--- src/rtl/traffic_phase_scheduler.sv ---
// ----------------------------------------------------------------------------
// traffic_phase_scheduler
//
// Round-robin phase scheduler for an N-approach signalised intersection.
// Exactly one approach owns the phase at a time. Every handover runs
// GREEN -> YELLOW -> ALL-RED, with each phase length measured by a cycle timer.
//
// Ports:
//   clock        system clock, all state changes on the rising edge
//   clear_n      asynchronous active-low reset
//   req          level vehicle-present request, bit i = approach i
//   lights       2-bit light code per approach, bits [2i+1:2i] = approach i
//                (RED=0, YELLOW=1, GREEN=2; 3 is never driven)
//   phase_id     index of the approach owning the phase (GREEN or YELLOW)
//   phase_valid  high while some approach is GREEN or YELLOW
// ----------------------------------------------------------------------------
module traffic_phase_scheduler #(
  parameter int N_APPR    = 4,
  parameter int MIN_GREEN = 4,
  parameter int MAX_GREEN = 10,
  parameter int YELLOW_T  = 3,
  parameter int ALLRED_T  = 2,
  parameter int CNT_W     = 8
) (
  input  logic                clock,
  input  logic                clear_n,
  input  logic [N_APPR-1:0]   req,
  output logic [2*N_APPR-1:0] lights,
  output logic [2:0]          phase_id,
  output logic                phase_valid
);

  typedef enum logic [1:0] {
    S_IDLE,
    S_GREEN,
    S_YELLOW,
    S_ALLRED
  } state_t;

  localparam logic [1:0] L_RED    = 2'd0;
  localparam logic [1:0] L_YELLOW = 2'd1;
  localparam logic [1:0] L_GREEN  = 2'd2;

  // Timer values seen on the last cycle of each timed phase. The timer counts
  // cycles already spent in the state, so "timer+1 >= T" becomes "timer >= T-1".
  localparam logic [CNT_W-1:0] C_MIN_LAST = CNT_W'(MIN_GREEN - 1);
  localparam logic [CNT_W-1:0] C_MAX_LAST = CNT_W'(MAX_GREEN - 1);
  localparam logic [CNT_W-1:0] C_MAX_SAT  = CNT_W'(MAX_GREEN);
  localparam logic [CNT_W-1:0] C_YEL_LAST = CNT_W'(YELLOW_T - 1);
  localparam logic [CNT_W-1:0] C_AR_LAST  = CNT_W'(ALLRED_T - 1);

  state_t               r_state;
  logic [CNT_W-1:0]     r_timer;
  logic [2:0]           r_last_grant;
  logic [2*N_APPR-1:0]  r_lights;
  logic [2:0]           r_phase_id;
  logic                 r_phase_valid;

  logic [2:0] w_winner;
  logic       w_found;
  logic       w_own_req;
  logic       w_others_req;
  logic       w_green_done;

  // Light vector with a single approach driven to 'code' and all others RED.
  function automatic logic [2*N_APPR-1:0] lamp(input logic [2:0] idx,
                                               input logic [1:0] code);
    logic [2*N_APPR-1:0] v;
    v = '0;
    for (int i = 0; i < N_APPR; i++) begin
      if (i == int'(idx)) v[2*i +: 2] = code;
    end
    return v;
  endfunction

  // NOTE: every signal written here gets a default first, so no path leaves a
  // value unassigned and no latch is inferred.
  always_comb begin
    w_winner     = '0;
    w_found      = 1'b0;
    w_own_req    = 1'b0;
    w_others_req = 1'b0;
    // Round-robin: scan from the approach after the last grant, wrapping;
    // the last grantee itself is reached last, so it wins only when alone.
    for (int k = 1; k <= N_APPR; k++) begin
      for (int i = 0; i < N_APPR; i++) begin
        if (!w_found && req[i] && (i == (int'(r_last_grant) + k) % N_APPR)) begin
          w_found  = 1'b1;
          w_winner = 3'(i);
        end
      end
    end
    for (int i = 0; i < N_APPR; i++) begin
      if (i == int'(r_phase_id)) w_own_req    = req[i];
      else                       w_others_req = w_others_req | req[i];
    end
    // An uncontested green never ends; a contested one ends after MIN_GREEN
    // once its own request drops, or unconditionally after MAX_GREEN.
    w_green_done = w_others_req &&
                   (((r_timer >= C_MIN_LAST) && !w_own_req) || (r_timer >= C_MAX_LAST));
  end

  // NOTE: sequential state uses non-blocking assignments so every register
  // samples pre-edge values regardless of statement order.
  always_ff @(posedge clock or negedge clear_n) begin
    if (!clear_n) begin
      r_state       <= S_IDLE;
      r_timer       <= '0;
      r_last_grant  <= 3'(N_APPR - 1);
      r_lights      <= '0;
      r_phase_id    <= '0;
      r_phase_valid <= 1'b0;
    end else begin
      case (r_state)
        S_IDLE: begin
          if (w_found) begin
            r_state       <= S_GREEN;
            r_timer       <= '0;
            r_last_grant  <= w_winner;
            r_phase_id    <= w_winner;
            r_phase_valid <= 1'b1;
            r_lights      <= lamp(w_winner, L_GREEN);
          end
        end

        S_GREEN: begin
          if (w_green_done) begin
            r_state  <= S_YELLOW;
            r_timer  <= '0;
            r_lights <= lamp(r_phase_id, L_YELLOW);
          end else if (r_timer < C_MAX_SAT) begin
            r_timer <= r_timer + CNT_W'(1);
          end
        end

        S_YELLOW: begin
          if (r_timer >= C_YEL_LAST) begin
            r_state       <= S_ALLRED;
            r_timer       <= '0;
            r_lights      <= '0;
            r_phase_valid <= 1'b0;
          end else begin
            r_timer <= r_timer + CNT_W'(1);
          end
        end

        S_ALLRED: begin
          if (r_timer >= C_AR_LAST) begin
            r_timer <= '0;
            if (w_found) begin
              r_state       <= S_GREEN;
              r_last_grant  <= w_winner;
              r_phase_id    <= w_winner;
              r_phase_valid <= 1'b1;
              r_lights      <= lamp(w_winner, L_GREEN);
            end else begin
              r_state <= S_IDLE;
            end
          end else begin
            r_timer <= r_timer + CNT_W'(1);
          end
        end

        default: begin
          r_state       <= S_IDLE;
          r_timer       <= '0;
          r_lights      <= '0;
          r_phase_valid <= 1'b0;
        end
      endcase
    end
  end

  assign lights      = r_lights;
  assign phase_id    = r_phase_id;
  assign phase_valid = r_phase_valid;

endmodule

--- config.mk ---
export PLATFORM = asap7
export DESIGN_NAME = traffic_phase_scheduler
export DESIGN_NICKNAME = d
export VERILOG_FILES = /design/src/rtl/traffic_phase_scheduler.sv
export SDC_FILE = /design/constraint.sdc
export NUM_CORES = 1
export LEC_CHECK = 0
export ABC_CLOCK_PERIOD_IN_PS = 190
export BUFFER_PORTS_ARGS = -buffer_cell BUFx2_ASAP7_75t_R
export CORE_MARGIN = 1
export CORE_UTILIZATION = 45
export CORNER = BC
export CTS_BUF_LIST = BUFx8_ASAP7_75t_R
export DETAILED_ROUTE_END_ITERATION = 16
export PLACE_DENSITY = 0.66
export RECOVER_POWER = 100
export SLEW_MARGIN = 30
export SYNTH_ARGS = -nofsm -noshare
export SYNTH_HDL_FRONTEND = slang
export SYNTH_SLANG_ARGS = --single-unit
--- constraint.sdc ---
# times in ps, capacitances in fF
create_clock -name clock -period 190 [get_ports clock]
set_input_delay 38 -clock clock [delete_from_list [all_inputs] [get_ports clock]]
set_output_delay 38 -clock clock [all_outputs]
set_load 0.5 [all_outputs]
==> results.toml, run 1 <==
[outcome]
status = "finished with violations"
failed_checks = "negative setup slack"

[cts]
cts_tree = "done"
cts_buffers = 3
cts_max_level = 1
clock_path_buffers = 2
numClockSinks = 23
clockRootBuffer = "BUFx8"
clk_pin_slew_ps = 13
insertion_delay_ps = 34

[run]
drv_cap = 0

[global_routing]
grt_pass1_vias = 1583
grt_pass1_wl_um = 700
grt_overflow_total = 0
grt_util_all_layers_pct = 7.160
grt_max_degree = 24

[timing]
clock.fmax_mhz = 4749
final_max_slew_viol_count = 0
finalCritPeriodShare_pct = 110.8
rsz0062_at_grt = "yes"
worst_slew_pin_slew_ps = 80.39
min_period_ps = 210.6
setup_viol = 22
relSlewSlack_pct = 74.88
whs_ps = 11.36
setup_ws_ps = -20.58
hold_violations = 0
clock_skew_ps = 1.438

[critical_path]
cp-endpoint = "r_timer[2]"
rr_endpoint = "r_timer[2]"
timing.rr.start = "phase_id[0]"
cpLargestDelayFamily = "compound AO/OA/AOI/OAI gates"
critPathLaunch = "phase_id[0]"
endpoint_kind = "flop"
criticalPathCategory = "reg -> reg"
startpoint_type = "flop"
reg2regPathDepth = 9
worst_ep_required_time_ps = 211
crit_buf_inv = 3
critical_path.max_stage_delay_ps = 54
critPathMostFrequentCell = "OA21x2"
crit_fanout = 6
slowest_stage = "DFFASRHQNx1"
cp_cell_sequence = "BUFx3, INVx3, AO21x1, OA21x2, AO21x2, BUFx6f, OA21x2, AND2x4, AOI211x1"
rrSetupSlack_ps = -21
cp.arrival_ps = 231
cp.depth = 9

[finish]
fillers = 236
syn_to_final_growth_pct = 39.63
drive_above_1_share_pct = 44.49
diodes = 0
final_cells = 275
nNetsFinal = 234

[synth]
synthCells = 149
ys_seq_area_share_pct = 43.24
avgSynthCellArea_um2 = 0.1353
netlist_area_um2 = 20.16
ys_seq_elements = 23
synth.distinct_cells = 30
yosys_warnings = 1

[detailed_routing]
post_drt_via_cell_ratio = 5.876
wl_um = 416
drtAntennaViolNets = 0
via_count = 1616
wl_per_cell_um = 1.513
dr.pass1.iters = 4
drc = 0
drtIter0Drc = 21

[place]
place_inst = 266
routabilityCongestion = 0.5031
portBuffers = 16
dp_hpwl_um = 330.2

[min_path]
hp-class = "in -> async"

[floorplanning]
num_rows = 24
die_h_um = 8.693
dieArea_um2 = 75.57
core_um2 = 43.04
initial_utilization_pct = 46.85
ios = 18
fp.dieW_um = 8.693

[power_and_ir_drop]
power_density_mw_per_mm2 = 45060
leakage_nw = 16.15
ir_worst_vdd_mv = 8.861
## per-stage QoR
step	power, W	util, %	worst slack [ps]	cell area (um^2)	setup TNS [ps]
5_1_grt	0.001313	65.41	-23.78	28.15	-382.5
4_1_cts	0.001255	64.80	-19.40	27.89	-275.3
2_1_floorplan	0.0008160	-	-21.59	21.16	-156.0
3_3_place_gp	0.001011	61.11	-25.77	26.30	-321.4
6_report	0.001269	65.41	-20.58	28.15	-291.4
3_5_place_dp	0.001023	61.11	-28.79	26.30	-361.2
## registers in the layout, indices dropped and copies added (netlist names)
| register | flops |
|---|---|
| r_timer | 8 |
| phase_id | 2 |
| r_last_grant | 2 |
| r_state | 2 |
| phase_valid | 1 |
| lights | 8 |
## repair_timing
item	CTS	global route
resized for setup	16	0
setup endpoints to repair	20	23
setup buffers	1	3
cloned	1	0
pin swaps	14	7
hold buffers	0	0
## synthesized netlist by cell type
cell         count  area share, %
DFFASRHQNx1     23             43
INVx1           22            4.8
OA21x2          10            5.1
AND2x2           9            3.9
AND3x1           8            3.5
AO21x1           8            3.5
NAND2x1          8            3.5
AO21x2           7            3.5
OR3x1            7            3.0
AND4x1           6            3.0
AOI21x1          5            2.9
NOR2x1           5            2.2
AO221x1          4            2.9
BUFx6f           3            2.2
OR4x1            3            1.5
INVx2            2           0.58
NAND3x1          2            1.6
OA211x2          2            1.2
OAI21x1          2            1.2
OR2x2            2           0.87
OR5x1            2            1.2
AO32x1           1           0.58
AOI211x1         1           0.87
AOI221x1         1            1.0
BUFx2            1           0.36
BUFx4f           1           0.58
INVx3            1           0.36
MAJx2            1           0.65
TIEHIx1          1           0.22
TIELOx1          1           0.22
## how the worst min path moves through the flow
stage                       to  depth (start not counted)        from  slack, ps
6_report           phase_id[0]                          1     clear_n         11
2_1_floorplan  r_last_grant[0]                          0     clear_n         12
4_1_cts            phase_id[0]                          1     clear_n         14
3_3_place_gp        r_timer[7]                          1  r_timer[7]         40
3_5_place_dp        r_timer[7]                          1  r_timer[7]         41
5_1_grt            phase_id[0]                          1     clear_n         14
## layer usage
layer	track usage, %	vias up	wire (um)
M1	-	645	-
M2	15.50	888	161
M3	14.76	72	213
M4	2.107	11	31
M5	2.432	0	9
M6	0	0	0
M7	0	-	0
## cell usage in the layout, fill, tap and decap left out, drive strengths merged, types with 3 or more instances in the layout
master	netlist	layout
OA21	10	10
TIEHI	1	23
NAND2	8	8
OR4	3	3
AND2	9	9
AOI21	5	5
NOR2	5	5
OR3	7	7
AO221	4	4
AND4	6	6
INV	25	26
AO21	15	15
DFFASRHQN	23	23
BUF	5	59
AND3	8	9
## cell type report
class                   count  area (um^2)  share of cell area, %
inverters                  25        1.166                  4.143
repair buffers             56        4.957                  17.61
clock inverters             1      0.04374                 0.1554
multi-input cells          95        10.29                  36.56
well taps                  48        1.400                  4.972
flip-flops and latches     23        8.719                  30.97
tie cells                  24        1.050                  3.729
clock buffers               3       0.5249                  1.864
## power by group
group | switching, W | internal (W) | total (W)
combinational | 0.000394 | 0.000466 | 0.000860
clock | 0.0000575 | 0.0000731 | 0.000131
sequential | 0.0000462 | 0.000232 | 0.000278
total | 0.000498 | 0.000771 | 0.00127
## cell families (layout without fill, tap and decap cells)
family          after synthesis  in the layout  synth area share, %
compound gates               41             41                22.63
fa+ha+maj                     1              1               0.6508
simple gates                 52             53                24.22
buf+inv                      30             85                8.821
other cells                   2             24               0.4338
flops                        23             23                43.24
(Power assumes the default switching activity.)
==> run 2: changes to the inputs <==
--- a/config.mk
+++ b/config.mk
@@ -7,12 +7,14 @@
 export LEC_CHECK = 0
 export ABC_CLOCK_PERIOD_IN_PS = 190
 export BUFFER_PORTS_ARGS = -buffer_cell BUFx2_ASAP7_75t_R
-export CORE_MARGIN = 1
-export CORE_UTILIZATION = 45
+export CELL_PAD_IN_SITES_DETAIL_PLACEMENT = 0
+export CELL_PAD_IN_SITES_GLOBAL_PLACEMENT = 1
+export CORE_MARGIN = 2
+export CORE_UTILIZATION = 43
 export CORNER = BC
 export CTS_BUF_LIST = BUFx8_ASAP7_75t_R
 export DETAILED_ROUTE_END_ITERATION = 16
-export PLACE_DENSITY = 0.66
+export PLACE_DENSITY = 0.77
 export RECOVER_POWER = 100
 export SLEW_MARGIN = 30
 export SYNTH_ARGS = -nofsm -noshare
==> run 2 against run 1 <==
Effect of this change: die area grew 56%; the flow still finishes with violations (negative setup slack); combinational power grew 3.8%; critical endpoint unchanged; worst setup slack gained 4.2 ps; highest routed layer unchanged; first-iteration DRC count shrank 14%; total power grew 1.9%; critical path type unchanged; largest cell class unchanged; final cell count grew 1.1%; fmax grew 2.1%.
==> results.toml, run 2 (synthesized netlist as in run 1, its figures left out) <==
[power_and_ir_drop]
leakage_nw = 16.22
power_density_mw_per_mm2 = 45630
total_power_w = 0.001293
ir_worst_vdd_mv = 8.235

[finish]
syn_to_final_growth_pct = 40.49
drive_above_1_share_pct = 45.65
multi_input_area_um2 = 10.19
layout_commonest_cell = "BUFx3"
final_cells = 278
diodes = 0
nNetsFinal = 237
fillers = 233
most-common-layout-cells = "38 x BUFx3, 23 x DFFASRHQNx1, 23 x TIEHIx1"
regArea_um2 = 8.719

[detailed_routing]
drc = 0
post_drt_via_cell_ratio = 5.975
drtIter0Drc = 18
wl_um = 438
dr.pass1.iters = 3
via_count = 1661
wl_per_cell_um = 1.576
drtAntennaViolNets = 0

[place]
dp_hpwl_um = 347.2
place_inst = 266
portBuffers = 16
routabilityCongestion = 0.5290

[floorplanning]
dieArea_um2 = 117.7
fp.dieW_um = 10.85
die_h_um = 10.85
core_um2 = 43.74
ios = 18
initial_utilization_pct = 46.10
num_rows = 24

[timing]
rsz0062_at_grt = "yes"
relSlewSlack_pct = 75.79
min_period_ps = 206.3
hold_violations = 0
worst_slew_pin_slew_ps = 77.48
final_max_slew_viol_count = 0
finalCritPeriodShare_pct = 108.6
clock_skew_ps = 1.838
final.setup.tns_ps = -248.4
setup_ws_ps = -16.34
setup_viol = 20
clock.fmax_mhz = 4846

[global_routing]
grt_overflow_total = 0
grt_pass1_wl_um = 714
grt_pass1_vias = 1564
grt_max_degree = 24
grt_util_all_layers_pct = 4.433

[cts]
cts_buffers = 3
clk_pin_slew_ps = 14
insertion_delay_ps = 35
numClockSinks = 23
cts-hold-fix-buffers = 0
clock_path_buffers = 2
cts_max_level = 1
clockRootBuffer = "BUFx8"
cts_tree = "done"

[critical_path]
crit_fanout = 6
cp.arrival_ps = 228
criticalPathCategory = "reg -> reg"
endpoint_kind = "flop"
worst_ep_required_time_ps = 212
startpoint_type = "flop"

[outcome]
status = "finished with violations"
failed_checks = "negative setup slack"

[run]
drv_cap = 0

[min_path]
hp-class = "in -> async"
## run 2: through the flow
step | instance area (um^2) | hold slack (ps) | util (%) | worst slack, ps
2_1_floorplan | 21.16 | 12.21 | - | -21.59
3_3_place_gp | 26.30 | 39.92 | 60.13 | -29.61
3_5_place_dp | 26.30 | 40.88 | 60.13 | -32.95
4_1_cts | 28.07 | 13.95 | 64.17 | -16.07
5_1_grt | 28.33 | 13.69 | 64.77 | -19.87
6_report | 28.33 | 12.30 | 64.77 | -16.34
## run 2: final timing paths
check / startpoint / to / slack, ps / cells past startpoint
max: phase_id[0] / r_timer[2] / -16 / 10
min: clear_n / r_timer[1] / 12 / 1
min in group clock: r_last_grant[1] / r_last_grant[1] / 46 / 1
max in group asynchronous: clear_n / r_last_grant[0] / 143 / 1
max reg2reg: phase_id[0] / r_timer[2] / -16 / 10
min reg2reg: r_last_grant[1] / r_last_grant[1] / 46 / 1
## run 2: worst max-delay path, stage by stage (launching register included)
cell and delay, ps:
DFFASRHQNx1 39, BUFx3 18, BUFx6f 15, INVx4 5
AO21x1 14, OA21x2 18, AO21x2 21, BUFx6f 16
OA21x2 14, AND2x4 18, AOI211x1 12
## run 2: cell type report
cell class / count / share of cell area [%]
multi-input combinational: 95 / 35.98
clock buffer: 3 / 1.853
tap: 48 / 4.941
timing repair buffer: 59 / 18.32
sequential: 23 / 30.78
inverter: 25 / 4.220
tie: 24 / 3.706
clock inverter: 1 / 0.2059
## run 2: routing by layer
metal | global-route usage, % | up-vias | routed length [um]
M7 | 0 | - | 0
M6 | 0 | 0 | 0
M4 | 1.594 | 11 | 32
M5 | 0.8524 | 0 | 7
M1 | - | 651 | -
M2 | 9.837 | 926 | 177
M3 | 9.109 | 73 | 221
## run 2: where the power goes
part / internal, W / switching, W / total, W
sequential: 0.000232 / 0.0000341 / 0.000266
combinational: 0.000477 / 0.000416 / 0.000893
clock: 0.0000735 / 0.0000598 / 0.000133
## run 2: timing repair
action | CTS | global route
setup endpoints to repair | 22 | 23
setup buffers | 5 | 2
pin swaps | 17 | 7
resized for setup | 14 | 2
gates cloned | 1 | 0
==> run 3: changes to the inputs <==
--- a/config.mk
+++ b/config.mk
@@ -16,6 +16,7 @@
 export DETAILED_ROUTE_END_ITERATION = 16
 export PLACE_DENSITY = 0.77
 export RECOVER_POWER = 100
+export REMOVE_ABC_BUFFERS = 1
 export SLEW_MARGIN = 30
 export SYNTH_ARGS = -nofsm -noshare
 export SYNTH_HDL_FRONTEND = slang
==> run 3 against run 2 <==
Effect of this change: the run still ends with negative setup slack unresolved; via count rose by 0.78%; worst setup slack got worse by 2.9 ps; worst hold slack improved by 1.0 ps; register-to-register slack got worse by 3 ps; sequential share of layout area fell by 0.45 points; clock power barely moved; critical path type unchanged; critical endpoint is now lights[5]; largest power group unchanged.
==> results.toml, run 3 (synthesized netlist as in run 1, its figures left out) <==
[detailed_routing]
wl_um = 448
wl_m3_um = 241
m2Wirelength_um = 169
drtAntennaViolNets = 0
drtIter0Drc = 62
wl_m4_um = 26
dr.pass1.iters = 4
via_count = 1674
post_drt_via_cell_ratio = 5.979
wl_per_cell_um = 1.600
drc = 0

[cts]
cts_tree = "done"
clock_path_buffers = 2
cts_buffers = 3
cts_max_level = 1
insertion_delay_ps = 35
clk_pin_slew_ps = 14
numClockSinks = 23
clockRootBuffer = "BUFx8"

[finish]
final_cells = 280
most-common-layout-cells = "40 x BUFx3, 23 x DFFASRHQNx1, 23 x TIEHIx1"
postLayoutCoreUtil_pct = 65.73
design_area_um2 = 28.75
syn_to_final_growth_pct = 42.59
drive_above_1_share_pct = 46.12
fillers = 231
layout_commonest_cell = "BUFx3"
diodes = 0
nNetsFinal = 239

[timing]
clock.fmax_mhz = 4780
relSlewSlack_pct = 76.24
min_period_ps = 209.2
hold_violations = 0
final_max_slew_viol_count = 0
clock_skew_ps = 1.982
rsz0062_at_grt = "yes"
setup_ws_ps = -19.20
setup_viol = 23
whs_ps = 13.30
finalCritPeriodShare_pct = 110.1
worst_slew_pin_slew_ps = 76.03

[global_routing]
grt_pass1_wl_um = 727
grt_util_all_layers_pct = 4.635
grt_overflow_total = 0
global_route.peak_usage_layer = "M3"
grt_util_m2_pct = 9.701
grtUsagem3_pct = 10.07
grt_pass1_vias = 1572
grt_max_degree = 24
grt_use_m4_pct = 1.129

[floorplanning]
fp.dieW_um = 10.85
initial_utilization_pct = 46.10
dieArea_um2 = 117.7
ios = 18
die_h_um = 10.85
num_rows = 24
core_um2 = 43.74

[place]
place_inst = 263
dpl_worst_slack_ps = -34.83
portBuffers = 16
dpl_cell_area_um2 = 26.01
routabilityCongestion = 0.5295
dp_hpwl_um = 350.7

[critical_path]
endpoint_kind = "flop"
cp_cell_sequence = "BUFx3, AND2x2, AO21x1, AOI221x1, OA21x2, AND3x4, AND4x1, AO21x2"
criticalPathCategory = "reg -> reg"
slowest_stage = "DFFASRHQNx1"
startpoint_type = "flop"
worst_ep_required_time_ps = 213
cp.arrival_ps = 232
crit_fanout = 5
critical_path.max_stage_delay_ps = 46

[min_path]
hp-class = "in -> async"

[outcome]
failed_checks = "negative setup slack"
status = "finished with violations"

[power_and_ir_drop]
ir_worst_vdd_mv = 9.559
power_density_mw_per_mm2 = 45650
leakage_nw = 16.37

[run]
drv_cap = 0
[run 3: cell types whose count changed in the layout (fill, tap and decap cells not counted), moves of 2 or more]
| cell | delta |
|---|---|
| BUFx3 | +2 |
| NOR2x1 | -2 |
| INVx2 | -2 |
| NOR2x2 | +2 |
[run 3: repair_timing]
action                                  CTS  global route
setup buffers                             9             3
endpoints found under the setup margin   23            23
cloned                                    1             0
resized for setup                        19             1
pin swaps                                20            12
hold buffers                              0             0
[run 3: metrics by stage]
step	setup TNS [ps]	power (W)
final	-307.7	0.001313
after global routing	-407.6	0.001358
after CTS	-286.1	0.001296
after detailed placement	-546.7	0.001023
after global placement	-487.9	0.001006
after floorplan	-368.3	0.0007687
[run 3: path summary, 6_finish.rpt]
path	slack (ps)	to	startpoint	depth (start not counted)
worst min register to register	41	r_timer[7]	r_timer[7]	1
max in group asynchronous	144	r_last_grant[1]	clear_n	1
worst max-delay path	-19	lights[5]	phase_id[0]	8
worst max register to register	-19	lights[5]	phase_id[0]	8
min in group clock	41	r_timer[7]	r_timer[7]	1
worst min-delay path	13	phase_id[1]	clear_n	1
[run 3: final cells by class]
cell class | instances | area, um^2 | share of cell area (%)
timing repair buffer | 61 | 5.395 | 18.76
clock inverter | 1 | 0.05832 | 0.2028
tie | 24 | 1.050 | 3.651
tap | 48 | 1.400 | 4.868
clock buffer | 3 | 0.5249 | 1.826
sequential | 23 | 8.719 | 30.32
multi-input combinational | 95 | 10.41 | 36.21
inverter | 25 | 1.196 | 4.158
[run 3: critical path: cells and delay by family, from the launching register on]
kind / cells / cell delay, ps
DFF: 1 / 46
and+or+nand+nor: 3 / 62
AOI/OAI and AO/OA: 4 / 68
buffers and inverters: 1 / 20
[run 3: metal layers]
layer  vias up  share of wire [%]
M6           0                  0
M5           0                2.5
M3          72                 54
M1         655                  -
M2         933                 38
M4          14                5.8
M7           -                  0
[run 3: power breakdown]
part | switching [W] | total (W) | internal, W | leakage, nW
Combinational | 0.000412 | 0.000905 | 0.000493 | 13.4
Sequential | 0.0000409 | 0.000272 | 0.000232 | 2.52
Clock | 0.0000617 | 0.000135 | 0.0000736 | 0.489
